`config.mk`:
```
export PLATFORM = asap7
export DESIGN_NAME = cic_comp_fir
export DESIGN_NICKNAME = d
export VERILOG_FILES = /design/src/rtl/cic_comp_fir_pkg.sv /design/src/rtl/cic_comp_coef_rom.sv /design/src/rtl/cic_comp_fir.sv
export SDC_FILE = /design/constraint.sdc
export NUM_CORES = 2
export LEC_CHECK = 0
export ABC_AREA = 1
export BUFFER_PORTS_ARGS = -buffer_cell BUFx3_ASAP7_75t_R
export CAP_MARGIN = 20
export CELL_PAD_IN_SITES_DETAIL_PLACEMENT = 1
export CELL_PAD_IN_SITES_GLOBAL_PLACEMENT = 2
export CORE_MARGIN = 1
export CORE_UTILIZATION = 30
export CORNER = WC
export DETAILED_ROUTE_END_ITERATION = 16
export PLACE_DENSITY_LB_ADDON = 0.1
export SLEW_MARGIN = 20
export SYNTH_ARGS = -nofsm -noshare
export SYNTH_HDL_FRONTEND = slang
export SYNTH_SLANG_ARGS = --single-unit
```
`constraint.sdc`:
```
# times in ps, capacitances in fF
create_clock -name clk -period 2250 [get_ports clk]
set_input_delay 112.5 -clock clk [delete_from_list [all_inputs] [get_ports clk]]
set_output_delay 112.5 -clock clk [all_outputs]
set_load 0.5 [all_outputs]
```
`src/rtl/cic_comp_fir_pkg.sv`:
```
// Shared widths, FSM encoding and droop-compensation coefficients for the CIC compensation FIR.
package cic_comp_fir_pkg;

  localparam int unsigned IN_W_DEF  = 19;
  localparam int unsigned CW_DEF    = 16;
  localparam int unsigned NTAPS_DEF = 16;
  localparam int unsigned ACC_W_DEF = 40;
  localparam int unsigned OUT_W_DEF = 24;

  typedef enum logic [1:0] {
    StIdle  = 2'd0,
    StMac   = 2'd1,
    StRound = 2'd2
  } state_e;

  // First half of a symmetric 16-tap set; taps sum to 4096 for unity DC gain at SHIFT=12.
  function automatic logic signed [15:0] coef_half(input logic [2:0] idx);
    case (idx)
      3'd0:    return -16'sd8;
      3'd1:    return -16'sd24;
      3'd2:    return 16'sd16;
      3'd3:    return 16'sd72;
      3'd4:    return -16'sd60;
      3'd5:    return -16'sd184;
      3'd6:    return 16'sd236;
      default: return 16'sd2000;
    endcase
  endfunction

endpackage

```
`src/rtl/cic_comp_coef_rom.sv`:
```
// Combinational coefficient table; only half is stored, the rest is mirrored (h[k] = h[NTAPS-1-k]).
module cic_comp_coef_rom
  import cic_comp_fir_pkg::*;
#(
  parameter int unsigned NTAPS = NTAPS_DEF,
  parameter int unsigned CW    = CW_DEF,
  localparam int unsigned AW   = $clog2(NTAPS)
) (
  input  logic [AW-1:0]        tap_i,
  output logic signed [CW-1:0] coef_o
);

  logic [AW-1:0] half_idx;

  always_comb begin
    half_idx = (tap_i >= AW'(NTAPS / 2)) ? AW'(NTAPS - 1) - tap_i : tap_i;
    coef_o   = CW'(coef_half(3'(half_idx)));
  end

endmodule

```
`src/rtl/cic_comp_fir.sv`:
```
// CIC droop-compensation FIR: one time-multiplexed MAC over a circular delay line,
// optional 2x decimation, rounded and saturated signed output.
module cic_comp_fir
  import cic_comp_fir_pkg::*;
#(
  parameter int unsigned IN_W  = IN_W_DEF,
  parameter int unsigned CW    = CW_DEF,
  parameter int unsigned NTAPS = NTAPS_DEF,
  parameter int unsigned ACC_W = ACC_W_DEF,
  parameter int unsigned OUT_W = OUT_W_DEF,
  parameter int unsigned SHIFT = 12,
  parameter int unsigned DEC   = 2
) (
  input  logic             clk,
  input  logic             rst,
  input  logic             in_valid,
  input  logic [IN_W-1:0]  in_data,
  output logic             out_valid,
  output logic [OUT_W-1:0] out_data,
  output logic             busy,
  output logic             overrun
);

  localparam int unsigned AW = $clog2(NTAPS);
  localparam int unsigned SW = IN_W + 1;
  localparam int unsigned PW = IN_W + 1 + CW;

  localparam logic signed [ACC_W-1:0] Half   = ACC_W'(1) << (SHIFT - 1);
  localparam logic signed [ACC_W-1:0] MaxOut = {{(ACC_W - OUT_W + 1){1'b0}}, {(OUT_W - 1){1'b1}}};
  localparam logic signed [ACC_W-1:0] MinOut = ~MaxOut;

  state_e                   state_q, state_d;
  logic signed [SW-1:0]     line_q [NTAPS];
  logic signed [SW-1:0]     line_d [NTAPS];
  logic [AW-1:0]            wr_ptr_q, wr_ptr_d;
  logic [AW-1:0]            tap_q, tap_d;
  logic                     phase_q, phase_d;
  logic signed [ACC_W-1:0]  acc_q, acc_d;
  logic                     out_valid_q, out_valid_d;
  logic [OUT_W-1:0]         out_data_q, out_data_d;
  logic                     overrun_q, overrun_d;

  logic signed [SW-1:0]     in_sx;
  logic                     phase_nxt;
  logic [AW-1:0]            rd_idx;
  logic signed [SW-1:0]     sample;
  logic signed [CW-1:0]     coef;
  logic signed [PW-1:0]     prod;
  logic signed [ACC_W-1:0]  rnd_sum;
  logic signed [ACC_W-1:0]  shifted;

  cic_comp_coef_rom #(
    .NTAPS (NTAPS),
    .CW    (CW)
  ) u_coef_rom (
    .tap_i  (tap_q),
    .coef_o (coef)
  );

  always_comb begin
    in_sx   = {1'b0, in_data};
    // wr_ptr_q already points past the newest sample for the whole MAC sequence.
    rd_idx  = wr_ptr_q - AW'(1) - tap_q;
    sample  = line_q[rd_idx];
    prod    = PW'(sample) * PW'(coef);
    rnd_sum = acc_q + Half;
    shifted = rnd_sum >>> SHIFT;
  end

  always_comb begin
    state_d     = state_q;
    line_d      = line_q;
    wr_ptr_d    = wr_ptr_q;
    tap_d       = tap_q;
    phase_d     = phase_q;
    phase_nxt   = phase_q;
    acc_d       = acc_q;
    out_valid_d = 1'b0;
    out_data_d  = out_data_q;
    overrun_d   = overrun_q;

    unique case (state_q)
      StIdle: begin
        if (in_valid) begin
          line_d[wr_ptr_q] = in_sx;
          wr_ptr_d         = wr_ptr_q + AW'(1);
          phase_nxt        = (DEC == 2) ? ~phase_q : 1'b0;
          phase_d          = phase_nxt;
          if (!phase_nxt) begin
            state_d = StMac;
            acc_d   = '0;
            tap_d   = '0;
          end
        end
      end
      StMac: begin
        acc_d = acc_q + ACC_W'(prod);
        tap_d = tap_q + AW'(1);
        if (tap_q == AW'(NTAPS - 1)) begin
          state_d = StRound;
        end
      end
      StRound: begin
        out_valid_d = 1'b1;
        if (shifted > MaxOut) begin
          out_data_d = MaxOut[OUT_W-1:0];
        end else if (shifted < MinOut) begin
          out_data_d = MinOut[OUT_W-1:0];
        end else begin
          out_data_d = shifted[OUT_W-1:0];
        end
        state_d = StIdle;
      end
      default: state_d = StIdle;
    endcase

    if (in_valid && (state_q != StIdle)) begin
      overrun_d = 1'b1;
    end
  end

  always_ff @(posedge clk) begin
    if (rst) begin
      state_q     <= StIdle;
      for (int i = 0; i < NTAPS; i++) begin
        line_q[i] <= '0;
      end
      wr_ptr_q    <= '0;
      tap_q       <= '0;
      phase_q     <= 1'b0;
      acc_q       <= '0;
      out_valid_q <= 1'b0;
      out_data_q  <= '0;
      overrun_q   <= 1'b0;
    end else begin
      state_q     <= state_d;
      line_q      <= line_d;
      wr_ptr_q    <= wr_ptr_d;
      tap_q       <= tap_d;
      phase_q     <= phase_d;
      acc_q       <= acc_d;
      out_valid_q <= out_valid_d;
      out_data_q  <= out_data_d;
      overrun_q   <= overrun_d;
    end
  end

  assign out_valid = out_valid_q;
  assign out_data  = out_data_q;
  assign busy      = (state_q != StIdle);
  assign overrun   = overrun_q;

endmodule

```
-- Word level (Yosys, flattened, before mapping)
Index checks and enable logic that the tools add are counted.
- flip-flop bits (word level): 397
- input port bits: 22
- word-level logic and storage cells: 83
- add/subtract/negate cells: 7
- $mul: 1
- order comparisons: 6
- eq/ne operators: 12
- multiplexer cells: 21
- bitwise operators: 3
- reduce and logical (&&, ||, !) cells: 9
- operators with widths (cell ; number):
    bitwise mux 320 bit ; 1
    case mux 16 bit (7 select lines) ; 1
    binary-select mux 20 bit (select 4 bit) ; 1
    demux 20 bit (select 4 bit) ; 1
    2-to-1 mux 40 bit ; 2
    case mux 40 bit (2 select lines) ; 1
    2-to-1 mux 20 bit ; 3
    2-to-1 mux 24 bit ; 2
    adder 40 x 13 -> 40 bit (second input constant) ; 1
    adder 40 x 36 -> 40 bit ; 1
    multiplier 20 x 16 -> 36 bit ; 1
    > comparator 28 x 24 -> 1 bit (second input constant) ; 1
    < comparator 28 x 24 -> 1 bit (second input constant) ; 1
    >= comparator 5 bit (second input constant) ; 2
    NOT 4 -> 5 bit ; 2
    equality test 3 bit (second input constant) ; 3
    adder 4 x 1 -> 4 bit (second input constant) ; 2
    2-to-1 mux 4 bit ; 2
    case mux 4 bit (2 select lines) ; 1
    equality test 3 x 2 -> 1 bit (second input constant) ; 2
    2-to-1 mux 2 bit ; 3
    inequality test 2 bit (second input constant) ; 3
    AND reduction 3 bit ; 2
    < comparator 5 x 1 -> 1 bit (second input constant) ; 1
    other kinds (17) ; 19

-- Longest topological paths before layout
- depth in word-level cells: 9
- mapped depth: 48
- mapped depth without buffers: 42

-- Modules after synthesis
Synthesis repeated with hierarchy kept, for this count alone.
- cell total of the unflattened synthesis: 4497
- area, all modules: 489.669 um2
- by module, submodules not included (module ; times used ; cells each ; area each (um2)):
    cic_comp_fir ; 1 ; 4469 ; 486.622
    cic_comp_coef_rom ; 1 ; 28 ; 3.047

-- Worst setup path after synthesis
No wires, ideal clock.
- path kind: reg2reg
- start: reg wr_ptr_q[0]
- end: reg acc_q[34]
- setup time: 29.9 ps
- data arrival time: 1991.0 ps
- required time: 2220.1 ps
- slack: 229.1 ps
- stages on the path, launching flop included: 47
- buffers on the path: 8
- cells stage by stage: DFFHQNx1 -> BUFx6f -> INVx1 -> NAND2x1 -> BUFx6f -> BUFx6f -> FAx1 -> BUFx2 -> BUFx2 -> BUFx2 -> BUFx2 -> BUFx2 -> OA21x2 -> OA21x2 -> AO21x1 -> OA21x2 -> OAI21x1 -> NAND2x1 -> [11 not listed] -> NOR2x1 -> OR3x1 -> NAND2x1 -> OR2x2 -> AOI21x1 -> NAND2x1 -> AOI21x1 -> AO21x1 -> AO21x1 -> AO21x1 -> AO21x1 -> NAND2x1 -> NOR2x1 -> NOR2x1 -> OAI21x1 -> AND2x2 -> OR3x1 -> AOI21x1
- word-level cells in the longest chain between the ends: 9
- RTL lines (element ; line ; text):
    start, declared ; cic_comp_fir.sv:35 ; logic [AW-1:0] wr_ptr_q, wr_ptr_d;
    start signal, assigned ; cic_comp_fir.sv:138 ; wr_ptr_q <= wr_ptr_d;
    subtractor 4 x 1 -> 4 bit ; cic_comp_fir.sv:63 ; rd_idx = wr_ptr_q - AW'(1) - tap_q;
    subtractor 4 bit ; cic_comp_fir.sv:63 ;
    NOT 4 -> 5 bit (not written as such) ; cic_comp_fir.sv:64 ; sample = line_q[rd_idx];
    binary-select mux 20 bit (select 4 bit) ; cic_comp_fir.sv:64 ;
    2-to-1 mux 20 bit (not written as such) (2 in a row) ; cic_comp_fir.sv:64 ;
    multiplier 20 x 16 -> 36 bit ; cic_comp_fir.sv:65 ; prod = PW'(sample) * PW'(coef);
    adder 40 x 36 -> 40 bit ; cic_comp_fir.sv:97 ; acc_d = acc_q + ACC_W'(prod);
    case mux 40 bit (2 select lines) ; cic_comp_fir.sv:82 ; unique case (state_q)
    end signal, assigned ; cic_comp_fir.sv:131 ; acc_q <= '0;
    end signal, assigned ; cic_comp_fir.sv:141 ; acc_q <= acc_d;
    end, declared ; cic_comp_fir.sv:38 ; logic signed [ACC_W-1:0] acc_q, acc_d;
No other way between the ends. The select of a mux whose other input is x is not followed.
A chain may end at the register's enable or synchronous reset.

-- Final worst setup path
Ends and elaborated chain as after synthesis.

==> qor_table.md <==
| Quantity | Reported |
|---|---|
| Wirelength, routed | 11800 um |
| Fin. max-slew vios | 0 |
| Summed area of non-filler cells in the final layout | 451 um^2 |
| Critical-path maximum fanout | 37 |
| M4 wirelength from detailed routing | 290 um |
| Post-synthesis instance total | 4078 |
| Signed area change from the synthesized netlist to the final layout | -1.33% |
| Hold WS | 20.7 ps |
| GRT Resource Usage Total | 8.38% |
| Mean routed wirelength per cell | 2.88 um |
| Maximum number of pins on one net before global-route repair | 99 |
| GP Congestion | 0.557 |
| Worst-case clock buffer depth | 3 |
| Startpoint types | register |
| Normalized max-slew margin | 24.0% |
| Post-CTS Setup Inserts | 0 |
| Clk root buf | BUFx8 |
| Final period demand of the worst path | 2124 ps |
| M3 wirelength from detailed routing | 6070 um |
| Placed cell areas | 436 um^2 |
| Syn Std Cell Area | 457 um^2 |
| Syn avg cell area | 0.112 um^2 |
| Vert. Die Dim | 41.0 um |
| Die Area | 1680 um^2 |
| Number of nets in the layout | 3910 |
| Total overflow reported by the global router | 0 |
| Clock sink count | 379 |
| F_max | 471 MHz |
| Family with the most delay on the worst path | simple AND/OR/NAND/NOR gates |
| Starting DRT DRC Count | 612 |
| Crit path max-delay cell type | FAx1 |
| Yosys cell types | 40 |
| Clock transition at path regs | 24 ps |
| Count of TritonRoute iterations in the first routing pass | 4 |
| TritonCTS clock tree | done |
| Buffers plus inverters on the worst setup path | 7 |
| Vias per cell | 7.15 |
| Setup violators final | 0 |
| Cts bufs inserted | 26 |
| Clock insertion delay at the later pin of the skew report | 155 ps |
| Num rows | 144 |
| Proportion of netlist area held by the largest area contributor | 24.2% |
| Most frequent cells in the layout | 744 x INVx1, 474 x NAND2x1, 379 x DFFHQNx1 |
| Initial standard-cell utilization of the core | 30.2% |
| Crit-path max cell delay | 160 ps |
| Setup repair after global routing missed its margin | no |
| Dominant cells by area after synthesis | DFFHQNx1 24%, NAND2x1 9.1%, BUFx2 8.1% |
| Number of vias after detailed routing | 29174 |
| Async SR Flop Fraction | 0% |
| Antenna diode instance count | 0 |
| Ratio of cells with drive above 1 in the final layout | 28.8% |
| Wire length of the first global-routing pass | 17200 um |
| Hold Violations, Final | 0 |
| Via count of the first global-routing pass | 27552 |
| Arr. time, crit path | 2240 ps |
| Port Buffer Count | 48 |
| Library cell appearing most often on the critical path | NAND2x1 |
| Crit path capture type | register |
| DRC violation count after routing | 0 |
| M2 layer wirelength in the final routing | 5260 um |
| Register bit count reported by yosys | 379 |
| Antenna viol nets, final | 0 |
| Area of the core | 1520 um^2 |
| Pin slew with the least headroom to its limit | 243 ps |
| Top Layer Used | M5 |
| Syn Nets | 4282 |
| Flip-flop cell with the highest count after synthesis | DFFHQNx1 |
| WP data required | 2367 ps |
| Final core occ | 29.7% |
| Setup TNS | 0 ps |
| Number of maximum-capacitance violations | 0 |
| Sequential share of the synthesized area | 24.2% |
| Hold/Removal Path Class | in -> reg |
| Clk_skew | 20.2 ps |
| Floorplan die width | 41.0 um |
| Number of H-tree levels | 1 |
| IO Pins | 49 |
| Most common cell after layout, fill and taps aside | INVx1 |
| HPWL after detailed placement | 8570 um |
| Period utilization | 94.4% |
| Synth warn | 1 |
| Class of the most critical setup path | reg -> reg |
| Status | finished, final reports clean |
| Cell type with the largest total area after synthesis | DFFHQNx1 |
[logic make-up (layout without fill, tap and decap cells)]
family | Yosys count | after routing | synth area share [%]
and+or+nand+nor | 952 | 952 | 18.5
buffers and inverters | 1302 | 946 | 16.5
DFF | 379 | 379 | 24.2
xor gates and xnor gates | 203 | 203 | 7.13
adders and majority gates | 192 | 192 | 8.42
AOI/OAI and AO/OA | 1050 | 1050 | 25.3
[layer usage]
metal,vias up,global-route usage (%)
M3,545,18.4
M7,-,0
M1,11378,-
M5,0,0.794
M6,0,0
M4,66,0.765
M2,17185,20.3
[area by class of cell]
| type | instances | area [um^2] |
|---|---|---|
| Fill cell | 8487 | 1060 |
| Multi-Input combinational cell | 2397 | 271 |
| Sequential cell | 379 | 111 |
| Inverter | 751 | 33.0 |
| Timing Repair Buffer | 151 | 14.4 |
| Tap cell | 361 | 10.5 |
| Clock buffer | 40 | 10.4 |
| Clock inverter | 4 | 0.860 |
[stage by stage]
| stage | setup WS (ps) | cells |
|---|---|---|
| after global routing | 17.3 | 4083 |
| after global placement | 136 | 4016 |
| after detailed placement | 129 | 4018 |
| final | 126 | 4083 |
| after floorplan | 229 | 4078 |
| after CTS | 107 | 4074 |
[flip-flops by register name, summed over array words and instances, names as in the netlist]
signal / count
out_data: 24
overrun: 1
out_valid: 1
acc_q: 38
state_q: 2
wr_ptr_q: 4
phase_q: 1
tap_q: 4
line_q: 304
[worst paths after layout]
path / startpoint / end / slack [ps] / depth (start not counted)
worst max register to register: wr_ptr_q[0] / acc_q[34] / 126 / 42
worst max-delay path: wr_ptr_q[0] / acc_q[34] / 126 / 42
worst min-delay path: in_valid / overrun / 21 / 3
worst min register to register: line_q[17] / line_q[17] / 77 / 1
[cell usage after synthesis, types with 2 or more instances]
master    number
OA22x2         2
AND4x1         2
AOI21x1      195
NOR2x2         2
INVx2          4
OA211x2      290
FAx1         182
AND3x1        44
AND2x2       197
OA21x2       142
XNOR2x2       22
BUFx12f        3
BUFx2        510
MAJx2         10
INVx1        746
BUFx6f        12
BUFx4f         9
NOR2x1       172
BUFx3         14
OAI21x1      172
AO21x1       191
AOI22x1        2
XOR2x1         3
NOR3x1         4
DFFHQNx1     379
NAND2x2        4
OR3x1         16
BUFx4          2
OAI22x1       16
XOR2x2       178
OR4x1          2
NAND3x1       10
AO32x1        38
OR2x2         24
NAND2x1      474
[what timing repair did]
action / CTS / global route
hold buffers: 12 / 0
resized for setup: 0 / 0
hold endpoints to repair: 12 / 0
setup endpoints to repair: 0 / 0
[worst register-to-register path, delay by kind of cell, from the launching register on]
kind                       cells  stage delay, ps
AOI/OAI and AO/OA             12             444
buffers and inverters          7             369
xor gates and xnor gates       1              59
and+or+nand+nor               17             664
adders and majority gates      5             471
DFF                            1              81
Power is not shown: default switching activity piles up to over one toggle a cycle in this logic, so the estimate is an artifact.
